==> src/rtl/fsm_vector_sequencer_pkg.sv <==
// Shared definitions for the vector sequencer.
// Contents:
//   seq_state_t         controller state encoding (IDLE=0, LOAD=1, RUN=2, DONE=3)
//   VEC_RST/VEC_IN/VEC_EXP  bit positions of the fields inside one 3-bit vector word
package fsm_vector_sequencer_pkg;

  typedef enum logic [1:0] {
    ST_IDLE = 2'd0,
    ST_LOAD = 2'd1,
    ST_RUN  = 2'd2,
    ST_DONE = 2'd3
  } seq_state_t;

  localparam int VEC_W   = 3;
  localparam int VEC_RST = 2;
  localparam int VEC_IN  = 1;
  localparam int VEC_EXP = 0;

endpackage

==> src/rtl/fsm_vector_sequencer.sv <==
// Replays a table of {reset, in, expected} vectors from a combinational ROM into a
// 1-bit serial FSM and checks the FSM's Mealy output once per applied vector.
// Ports:
//   clk            clock, all state on posedge
//   reset          synchronous active-low reset
//   start          begin a run (only honoured in IDLE)
//   stop           abort the current run (honoured in LOAD/RUN)
//   vec_addr       ROM address
//   vec_data       ROM word {rst,in,exp} at vec_addr
//   dut_reset      registered active-high reset to the FSM under test
//   dut_in         registered serial input to the FSM under test
//   dut_out        FSM output for the vector currently on its pins
//   busy           high in LOAD and RUN
//   done           one-cycle pulse when a run completes or is aborted
//   aborted        run ended by stop; held until the next start
//   mismatch       combinational compare result for the current RUN cycle
//   error_count    mismatches in this run
//   err_seen       at least one mismatch in this run
//   first_err_addr vector index of the first mismatch
module fsm_vector_sequencer
  import fsm_vector_sequencer_pkg::*;
#(
  parameter int DEPTH = 13,
  parameter int AW    = $clog2(DEPTH) + 1,
  parameter int CW    = $clog2(DEPTH + 1)
) (
  input  logic              clk,
  input  logic              reset,
  input  logic              start,
  input  logic              stop,
  output logic [AW-1:0]     vec_addr,
  input  logic [VEC_W-1:0]  vec_data,
  output logic              dut_reset,
  output logic              dut_in,
  input  logic              dut_out,
  output logic              busy,
  output logic              done,
  output logic              aborted,
  output logic              mismatch,
  output logic [CW-1:0]     error_count,
  output logic              err_seen,
  output logic [AW-1:0]     first_err_addr
);

  localparam logic [AW-1:0] LAST = AW'(DEPTH - 1);

  seq_state_t    state;
  seq_state_t    state_next;
  logic [AW-1:0] idx;
  logic          expected;
  logic          is_last;
  logic          addr_at_end;

  assign is_last     = (idx == LAST);
  // The address stops at the last table entry so it never points past the ROM.
  assign addr_at_end = (vec_addr == LAST);

  assign busy  = (state == ST_LOAD) || (state == ST_RUN);
  assign done  = (state == ST_DONE);
  // Case inequality so that an X/Z output from the FSM is reported as a mismatch.
  assign mismatch = (state == ST_RUN) && (dut_out !== expected);

  always_ff @(posedge clk) begin
    if (!reset) state <= ST_IDLE;
    else        state <= state_next;
  end

  always_comb begin
    state_next = state;
    case (state)
      ST_IDLE: if (start) state_next = ST_LOAD;
      ST_LOAD: state_next = stop ? ST_DONE : ST_RUN;
      ST_RUN:  if (stop || is_last) state_next = ST_DONE;
      ST_DONE: state_next = ST_IDLE;
      default: state_next = ST_IDLE;
    endcase
  end

  // Datapath: the FSM pins are registered so the vector for idx is stable for the
  // whole RUN cycle in which its output is compared; the next vector is fetched
  // from vec_data (which already addresses idx+1) at the end of that cycle.
  always_ff @(posedge clk) begin
    if (!reset) begin
      vec_addr       <= '0;
      dut_reset      <= 1'b1;
      dut_in         <= 1'b0;
      expected       <= 1'b0;
      idx            <= '0;
      aborted        <= 1'b0;
      error_count    <= '0;
      err_seen       <= 1'b0;
      first_err_addr <= '0;
    end else begin
      case (state)
        ST_IDLE: begin
          dut_reset <= 1'b1;
          dut_in    <= 1'b0;
          if (start) begin
            error_count <= '0;
            err_seen    <= 1'b0;
            aborted     <= 1'b0;
            vec_addr    <= '0;
          end
        end
        ST_LOAD: begin
          if (stop) begin
            aborted   <= 1'b1;
            dut_reset <= 1'b1;
            dut_in    <= 1'b0;
          end else begin
            dut_reset <= vec_data[VEC_RST];
            dut_in    <= vec_data[VEC_IN];
            expected  <= vec_data[VEC_EXP];
            idx       <= '0;
            if (!addr_at_end) vec_addr <= vec_addr + AW'(1);
          end
        end
        ST_RUN: begin
          // The compare of this cycle counts even when stop ends the run here.
          if (mismatch) begin
            error_count <= error_count + CW'(1);
            if (!err_seen) begin
              err_seen       <= 1'b1;
              first_err_addr <= idx;
            end
          end
          if (stop || is_last) begin
            if (stop) aborted <= 1'b1;
            dut_reset <= 1'b1;
            dut_in    <= 1'b0;
          end else begin
            dut_reset <= vec_data[VEC_RST];
            dut_in    <= vec_data[VEC_IN];
            expected  <= vec_data[VEC_EXP];
            idx       <= idx + AW'(1);
            if (!addr_at_end) vec_addr <= vec_addr + AW'(1);
          end
        end
        ST_DONE: begin
          dut_reset <= 1'b1;
          dut_in    <= 1'b0;
        end
        default: begin
          dut_reset <= 1'b1;
          dut_in    <= 1'b0;
        end
      endcase
    end
  end

endmodule

==> config.mk <==
export PLATFORM = asap7
export DESIGN_NAME = fsm_vector_sequencer
export DESIGN_NICKNAME = d
export VERILOG_FILES = /design/src/rtl/fsm_vector_sequencer_pkg.sv /design/src/rtl/fsm_vector_sequencer.sv
export SDC_FILE = /design/constraint.sdc
export NUM_CORES = 1
export LEC_CHECK = 0
export BUFFER_PORTS_ARGS = -buffer_cell BUFx4_ASAP7_75t_R
export CAP_MARGIN = 20
export CORE_MARGIN = 1.5
export CORE_UTILIZATION = 60
export CORNER = WC
export CTS_CLUSTER_DIAMETER = 5
export CTS_CLUSTER_SIZE = 20
export DETAILED_ROUTE_END_ITERATION = 12
export PLACE_DENSITY = 0.82
export REMOVE_ABC_BUFFERS = 1
export SLEW_MARGIN = 20
export SYNTH_ARGS = -nofsm -noshare
export SYNTH_HDL_FRONTEND = slang
export SYNTH_SLANG_ARGS = --single-unit
==> constraint.sdc <==
# times in ps, capacitances in fF
create_clock -name clk -period 710 [get_ports clk]
set_input_delay 106.5 -clock clk [delete_from_list [all_inputs] [get_ports clk]]
set_output_delay 106.5 -clock clk [all_outputs]
set_load 1 [all_outputs]
# Yosys cells after proc, flatten, opt, wreduce, memory -nomap -nowiden
# Cells that the tools add are included.
# totals
ff_bits	26
in_bits	8
output_inout_bits	21
elab_cells	69
# op_classes
add_sub_neg	3
eq_ne	11
muxes	30
bitwise	1
reduce_logical	14
# ops
cell	n
5-bit 2-to-1 mux	6
5-bit one-hot mux with 3 select lines	1
3-bit AND reduction	4
1-bit 2-to-1 mux	11
5-bit by 1-bit adder with 5-bit output (second input constant)	2
5-bit by 4-bit == test with 1-bit output (second input constant)	2
5-bit one-hot mux with 2 select lines	1
1-bit one-hot mux with 3 select lines	3
4-bit 2-to-1 mux	2
2-bit inequality test (second input constant)	4
2-bit one-hot mux with 4 select lines	1
4-bit one-hot mux with 2 select lines	1
4-bit by 1-bit adder with 4-bit output (second input constant)	1
2-bit == test (second input constant)	2
2-bit 2-to-1 mux	2
1-bit one-hot mux with 2 select lines	2
4-bit AND reduction	1
2-bit nonzero test	2
3-bit nonzero test	1
2-bit by 1-bit == test with 1-bit output (second input constant)	1
2-bit zero test	1
1-bit logical OR	2
2-bit by 1-bit inequality test with 1-bit output (second input constant)	1
2-bit AND reduction	1
other kinds (4)	4

# Depth between registers and ports, before layout
# Gate-level depths: netlist (run 1).
# depth
ltp_word	4
ltp_mapped	8
depth_no_buf	6

# Worst setup path after synthesis (run 1)
# No wires, ideal clock.
# synth_timing
kind	register to register
from	register idx[1]
to	register vec_addr[4]
setup_ps	28.2
t_arrival_ps	345.2
t_required_ps	681.8
setup_slack_ps	336.6
path_stages_with_launch	6
path_buffers	0
period_less_slack_ps	373.4
cell_sequence	DFFHQNx1 NAND3x1 OA211x2 OR2x2 AND5x1 AO21x2
# synth_between
elab_chain_cells	4
# synth_lines
item	line	source
from (decl)	fsm_vector_sequencer.sv:49	logic [AW-1:0] idx;
from (signal assigned)	fsm_vector_sequencer.sv:135	idx <= idx + AW'(1);
5-bit by 4-bit == test with 1-bit output	fsm_vector_sequencer.sv:54	assign is_last = (idx == LAST);
1-bit logical OR	fsm_vector_sequencer.sv:127	if (stop || is_last) begin
2-bit inequality test (no line)	--	
4-bit AND reduction (no line)	--	
to (signal assigned)	fsm_vector_sequencer.sv:115	if (!addr_at_end) vec_addr <= vec_addr + AW'(1);
to (signal assigned)	fsm_vector_sequencer.sv:136	if (!addr_at_end) vec_addr <= vec_addr + AW'(1);
to (decl)	fsm_vector_sequencer.sv:31	output logic [AW-1:0] vec_addr,
# No other way between the ends.
# A chain may end at the register's enable or synchronous reset.

# Final worst setup path (run 1)
# layout_timing
from	register state[0]
to	output port mismatch
# layout_between
elab_chain_cells	2
# layout_lines
item	line	source
from (decl)	fsm_vector_sequencer.sv:47	seq_state_t state;
from (signal assigned)	fsm_vector_sequencer.sv:65	else state <= state_next;
2-bit == test	fsm_vector_sequencer.sv:61	assign mismatch = (state == ST_RUN) && (dut_out !== expected);
1-bit logical AND	fsm_vector_sequencer.sv:61	
to (decl)	fsm_vector_sequencer.sv:39	output logic mismatch,
# No other way between the ends.

==> impl_metrics.yaml, run 1 <==
timing:
  finalMaxSlewViolations: 0
  finalHoldViolations: 0
  layout_setup_ws_ps: 153
  slew-limit-headroom: 0.444
  post-route-period-util: 0.785
  fin_tns_setup_ps: 0
  max_freq_ghz: 1.79
  rsz0062_at_grt: "false"
  worst_pin_slew_ps: 178
  skew_ps: 7.71
  finalSetupViolations: 0
  period_needed_ps: 557
cells_and_area:
  area_delta_synth_final_pct: 13.3
  final_cell_mix: "28 x BUFx4, 27 x INVx1, 26 x DFFHQNx1"
  final_common_cell: "BUFx4"
  design_area_um2: 24.0
  layout.nets: 201
  drive_gt1_frac: 0.393
  diodes: 0
synth:
  ys_seq_elements: 26
  yosys_warnings: 1
  syn_area_um2: 21.2
  synth_cells: 176
  ys_types: 35
  synth-main-ff-cell: "DFFHQNx1"
  ys_seq_area_frac: 0.358
  avgSynthCellArea_um2: 0.120
  ys_async_sr_fraction: 0
die:
  die_x_um: 8.94
  dieArea_um2: 79.9
  ios: 29
  start_util: 0.634
  std_cell_rows: 21
  die_y_um: 8.94
  coreArea_um2: 33.4
grt:
  grt_pass1_wl_um: 607
  grtUsageTotal: 0.0563
  grt_pass1_vias: 1446
  grt-ovfl-total: 0
  grt_max_degree: 21
placement:
  portBuffers: 28
  dp_hpwl_um: 286
  place_area_um2: 23.8
  pre_cts_ws_ps: 246
  gp_congestion: 0.495
clocking:
  insertion_delay_ps: 73
  cts_buffers: 3
  htree_levels: 1
  cts_tree: "built"
  cts_setup_buffers: 0
  clockBufferDepth: 2
  hold_buffers: 0
  cts_root_buf: "BUFx2"
  cts_resized: 0
  clock-sinks: 26
  clkTransAtPathRegs_ps: 66
routing:
  wl_per_cell_um: 1.54
  top_layer: "M5"
  dr_wl_m3_um: 163
  post_drt_via_cell_ratio: 6.33
  ant_nets: 0
  drt-initial-drc-count: 50
  drcViolationCount: 0
  finalWirelength_um: 359
  drt_pass1_iterations: 3
  m2Wirelength_um: 152
  num_vias: 1476
  wl_m4_um: 26
power:
  power_leakage_nw: 343
  power_density_nw_per_um2: 3410
  total_power_uw: 81.7
  peakVddDrop_mv: 2.35
status:
  status: "finished, final reports clean"
worst_setup_path:
  crit_path_start_kind: "flip-flop"
  arrival_ps: 451
  crit_path_start: "state[0]"
  crit_type: "flip-flop to output port"
  endpoint_kind: "output port"
  cp_max_fo: 12
  r2r_start: "state[0]"
  worstPathRequired_ps: 604
min_path:
  min_from: "vec_data[1]"
  hold_class: "primary input to flip-flop"
flow_run:
  max_cap_viol_count: 0
## per-stage QoR
stage	hold slack, ps	std cells	utilization
final	65.6	233	0.718
after floorplan	87.1	160	-
after global placement	92.2	230	0.712
after global routing	62.7	233	0.718
after CTS	66.0	233	0.718
after detailed placement	94.0	230	0.712
## Yosys cell counts (2+ instances only)
master / number / area (µm²)
AND2x2: 4 / 0.350
AND3x1: 5 / 0.437
AND4x1: 3 / 0.306
AND5x1: 3 / 0.350
AO21x1: 13 / 1.14
AO21x2: 2 / 0.204
BUFx2: 10 / 0.729
BUFx4f: 2 / 0.233
BUFx6f: 3 / 0.437
DFFHQNx1: 26 / 7.58
INVx1: 27 / 1.18
INVx2: 2 / 0.117
NAND2x1: 6 / 0.525
NOR2x1: 11 / 0.962
OA211x2: 10 / 1.17
OA21x2: 12 / 1.22
OAI21x1: 4 / 0.467
OR2x2: 6 / 0.525
OR3x1: 8 / 0.700
OR4x1: 3 / 0.306
XOR2x2: 2 / 0.321
## registers in the layout, summed over array words and instances (netlist names)
register and cells:
aborted 1, state 2, err_seen 1, dut_in 1
idx 5, error_count 4, vec_addr 5, dut_reset 1
first_err_addr 5, expected 1
## where the power goes
part / internal, mW / switching, mW
sequential: 0.0382 / 0.00359
clock: 0.00344 / 0.00958
combinational: 0.0142 / 0.0123
## critical path, cell delays in order (launching register included)
cell      delay, ps
DFFHQNx1        149
INVx1            71
OR3x2            86
INVx4            29
BUFx4            41
## area by class of cell
type	count	area (µm²)
clock buffers	3	0.219
fillers	205	9.40
inverters	30	1.39
multi-input cells	104	10.7
flip-flops and latches	26	7.58
well taps	42	1.22
repair buffers	28	2.86
## kinds of logic (layout without fill, tap and decap cells)
kind of cell    count (synthesis)  count (layout)  share of synthesized area
compound gates                 48              48                      0.250
xor+xnor                        2               2                     0.0152
buf+inv                        46              61                      0.136
flops                          26              26                      0.358
simple gates                   54              54                      0.241
## per-layer routing
metal  vias to the layer above  global-route usage
M1                         617                   -
M6                           0                   0
M3                          64               0.109
M5                           0              0.0176
M7                           -                   0
M2                         779               0.127
M4                          16              0.0203
## final timing paths
kind,endpoint,slack (ps),cells after the start
worst max register to register,error_count[3],259,5
worst min register to register,vec_addr[1],92,1
worst min-delay path,dut_in,66,3
worst max-delay path,mismatch,153,4
No activity file was read; power rests on OpenSTA's default activity.
==> run 2, diff against run 1 <==
Settings changed: CORE_UTILIZATION 60 to 56, PLACE_DENSITY 0.82 to 0.77.
Clock period 710 ps to 565 ps, I/O delays scaled along.
==> run 2 against run 1 <==
Net effect: non-clock buffer count unchanged; combinational power rose by 25%; via count rose by 0.88%; clock skew rose by 0.49 ps; register-to-register slack lost 140 ps; clock power grew 52%; critical path type unchanged; critical endpoint unchanged; largest cell class unchanged.
==> impl_metrics.yaml, run 2 (synthesis gave the netlist of run 1 again) <==
cells_and_area:
  reg_top3: "first_err_addr (5), idx (5), vec_addr (5)"
  drive_gt1_frac: 0.396
  layout.nets: 201
  area_delta_synth_final_pct: 14.1
  diodes: 0
  final_cell_mix: "28 x BUFx4, 27 x INVx1, 26 x DFFHQNx1"
  final_common_cell: "BUFx4"
clocking:
  clkTransAtPathRegs_ps: 71
  cts_tree: "built"
  insertion_delay_ps: 75
  htree_levels: 1
  clock-sinks: 26
  cts_setup_buffers: 0
  hold_buffers: 0
  cts_root_buf: "BUFx2"
  cts_buffers: 3
  cts_resized: 0
  clockBufferDepth: 2
routing:
  m2Wirelength_um: 146
  top_layer: "M5"
  finalWirelength_um: 368
  wl_m4_um: 30
  drcViolationCount: 0
  drt_pass1_iterations: 3
  drt-initial-drc-count: 45
  post_drt_via_cell_ratio: 6.31
  wl_per_cell_um: 1.56
  dr_wl_m3_um: 180
  num_vias: 1489
  ant_nets: 0
worst_setup_path:
  slowest_stage: "DFFHQNx1"
  crit_family: "flip-flops"
  max_stage_delay_ps: 150
  path_cells: "INVx1 > OR3x2 > INVx4 > BUFx4"
  worstPathRequired_ps: 480
  crit_path_start_kind: "flip-flop"
  arrival_ps: 454
  cp_max_fo: 12
  endpoint_kind: "output port"
  crit_buf_inv: 3
  crit_type: "flip-flop to output port"
die:
  die_y_um: 9.15
  ios: 29
  coreArea_um2: 36.2
  die_x_um: 9.15
  dieArea_um2: 83.6
  start_util: 0.584
  std_cell_rows: 22
grt:
  grt_pass1_wl_um: 625
  grt-ovfl-total: 0
  grtUsageTotal: 0.0547
  grt_max_degree: 21
  grt_pass1_vias: 1375
timing:
  post-route-period-util: 0.954
  period_needed_ps: 539
  finalSetupViolations: 0
  fin_tns_setup_ps: 0
  finalMaxSlewViolations: 0
  skew_ps: 8.20
  max_freq_ghz: 1.86
  finalHoldViolations: 0
  rsz0062_at_grt: "false"
  worst_pin_slew_ps: 173
  slew-limit-headroom: 0.458
power:
  power_density_nw_per_um2: 4380
  peakVddDrop_mv: 1.61
  power_leakage_nw: 345
  total_power_uw: 106
placement:
  portBuffers: 28
  dp_hpwl_um: 292
  gp_congestion: 0.504
min_path:
  hold_class: "primary input to flip-flop"
status:
  status: "finished, final reports clean"
flow_run:
  max_cap_viol_count: 0
## run 2: through the flow
stage	hold WS, ps	utilization	instances	setup WS, ps	cell area, µm²
after global routing	39.0	0.666	236	6.36	24.1
after detailed placement	92.2	0.657	232	125	23.8
after floorplan	87.1	-	160	153	19.7
after global placement	91.3	0.657	232	133	23.8
final	41.9	0.666	236	26.2	24.1
after CTS	41.7	0.666	236	28.1	24.1
## run 2: final timing paths
kind	startpoint	endpoint	slack [ps]	cells past startpoint
max	state[0]	mismatch	26	4
min	vec_data[1]	dut_in	42	3
max reg2reg	state[0]	error_count[3]	114	5
min reg2reg	vec_addr[1]	vec_addr[1]	90	1
## run 2: area by class of cell
type	count	area [µm²]
flip-flops and latches	26	7.58
inverters	30	1.39
clock buffers	4	0.335
fillers	187	12.1
multi-input cells	104	10.7
repair buffers	28	2.86
well taps	44	1.28
## run 2: where the power goes
group	internal (mW)	total (mW)	switching, mW	leakage, nW
logic	0.0178	0.0336	0.0155	272
clock network	0.00682	0.0197	0.0129	4.71
registers	0.0481	0.0526	0.00448	67.7
## run 2: worst min-delay path, delay by kind of cell
kind / cells / cell delay (ps)
AND/OR/NAND/NOR: 2 / 32
buffers and inverters: 1 / 34
## run 2: layer usage
metal / global-route usage / up-vias
M7: 0 / -
M5: 0.0153 / 0
M4: 0.0243 / 16
M6: 0 / 0
M1: - / 618
M3: 0.106 / 81
M2: 0.119 / 774
==> run 3, diff against run 2 <==
--- a/config.mk
+++ b/config.mk
@@ -10,3 +10,3 @@
 export CORE_MARGIN = 1.5
-export CORE_UTILIZATION = 56
+export CORE_UTILIZATION = 54
 export CORNER = WC
@@ -15,3 +15,3 @@
 export DETAILED_ROUTE_END_ITERATION = 12
-export PLACE_DENSITY = 0.77
+export PLACE_DENSITY = 0.75
 export REMOVE_ABC_BUFFERS = 1
==> constraint.sdc (replaced) <==
# times in ps, capacitances in fF
create_clock -name clk -period 565 [get_ports clk]
set_input_delay 28.25 -clock clk [delete_from_list [all_inputs] [get_ports clk]]
set_output_delay 28.25 -clock clk [all_outputs]
set_load 1 [all_outputs]
==> run 3 against run 2 <==
Net effect: die area grew 2.5%; first-iteration DRC count shrank 80%; power shrank 3.3%; fmax grew 12%; non-clock buffer count grew 1; final area shrank 0.18%; critical endpoint unchanged; critical path type unchanged; largest cell class unchanged.
==> impl_metrics.yaml, run 3 (synthesis gave the netlist of run 1 again) <==
timing:
  post-route-period-util: 0.853
  finalSetupViolations: 0
  finalMaxSlewViolations: 0
  fin_tns_setup_ps: 0
  slew-limit-headroom: 0.452
  layout_setup_ws_ps: 83.1
  timing.hold.ws_ps: 2.56
  skew_ps: 6.64
  worst_pin_slew_ps: 176
  rsz0062_at_grt: "false"
  finalHoldViolations: 0
  max_freq_ghz: 2.08
  period_needed_ps: 482
power:
  pwr-share-seq: 0.514
  peakVddDrop_mv: 1.26
  combPwrFrac: 0.330
  power_frac_clock: 0.156
  power_density_nw_per_um2: 4250
  total_power_uw: 102
  p_sw_uw: 31.8
  p_int_uw: 70.2
  netSwitchingFraction: 0.310
  power_leakage_nw: 344
grt:
  grt-ovfl-total: 0
  grt_pass1_wl_um: 638
  grtUsageTotal: 0.0550
  grt_max_degree: 21
  grt_pass1_vias: 1433
worst_setup_path:
  worstPathRequired_ps: 537
  crit_type: "flip-flop to output port"
  endpoint_kind: "output port"
  arrival_ps: 454
  cp_max_fo: 12
  crit_path_start_kind: "flip-flop"
routing:
  num_vias: 1502
  wl_per_cell_um: 1.59
  drt_pass1_iterations: 2
  drt-initial-drc-count: 9
  ant_nets: 0
  post_drt_via_cell_ratio: 6.36
  drcViolationCount: 0
  finalWirelength_um: 376
placement:
  gp_congestion: 0.488
  dp_hpwl_um: 288
  portBuffers: 28
  pre_cts_ws_ps: 125
clocking:
  cts_resized: 0
  cts_tree: "built"
  cts_buffers: 3
  insertion_delay_ps: 72
  hold_buffers: 1
  cts_root_buf: "BUFx2"
  clockBufferDepth: 2
  clkTransAtPathRegs_ps: 62
  htree_levels: 1
  cts_setup_buffers: 0
  clock-sinks: 26
die:
  die_y_um: 9.26
  dieArea_um2: 85.7
  ios: 29
  start_util: 0.574
  coreArea_um2: 36.9
  std_cell_rows: 22
  die_x_um: 9.26
cells_and_area:
  final_common_cell: "BUFx4"
  diodes: 0
  final_cell_mix: "28 x BUFx4, 27 x INVx1, 26 x DFFHQNx1"
  reg_top3: "first_err_addr (5), idx (5), vec_addr (5)"
  area_delta_synth_final_pct: 13.9
  drive_gt1_frac: 0.396
  n_fill_cell: 219
  layout.nets: 202
status:
  status: "finished, final reports clean"
min_path:
  hold_class: "primary input to flip-flop"
flow_run:
  max_cap_viol_count: 0
[run 3: path summary, 6_finish.rpt]
kind | start | endpoint | slack [ps] | cells after the start
max | state[0] | mismatch | 83 | 4
min | vec_data[2] | dut_reset | 3 | 2
max reg2reg | state[0] | error_count[3] | 110 | 5
min reg2reg | vec_addr[1] | vec_addr[1] | 92 | 1
[run 3: final cells by class]
type | instances | area (µm²) | area share
Inverter | 30 | 1.39 | 0.0575
Tap cell | 44 | 1.28 | 0.0532
Clock buffer | 3 | 0.219 | 0.00907
Sequential cell | 26 | 7.58 | 0.315
Multi-Input combinational cell | 104 | 10.7 | 0.444
Timing Repair Buffer | 29 | 2.93 | 0.122
[run 3: critical path: stages, from the launching register on]
cell and delay (ps):
DFFHQNx1 150, INVx1 72, OR3x2 86, INVx4 29
BUFx4 42
[run 3: through the flow]
step,cell area (µm²),std cells,utilization
finish,24.1,236,0.653
global placement,23.8,232,0.645
CTS,24.1,236,0.653
floorplan,19.7,160,-
detailed placement,23.8,232,0.645
global route,24.1,236,0.653
[run 3: power groups by stage]
stage / logic [mW] / registers [mW] / clock network (mW)
final: 0.0337 / 0.0526 / 0.0160
after floorplan: 0.0246 / 0.0539 / 0
after global placement: 0.0335 / 0.0543 / 0
after detailed placement: 0.0336 / 0.0545 / 0
after CTS: 0.0339 / 0.0526 / 0.0163
after global routing: 0.0356 / 0.0530 / 0.0170
[run 3: per-layer routing]
| metal | GRT usage | up-vias | wire length (µm) |
|---|---|---|---|
| M1 | - | 619 | - |
| M2 | 0.128 | 769 | 156 |
| M3 | 0.100 | 95 | 167 |
| M4 | 0.0230 | 19 | 38 |
| M5 | 0.0175 | 0 | 13 |
| M6 | 0 | 0 | 0 |
| M7 | 0 | - | 0 |
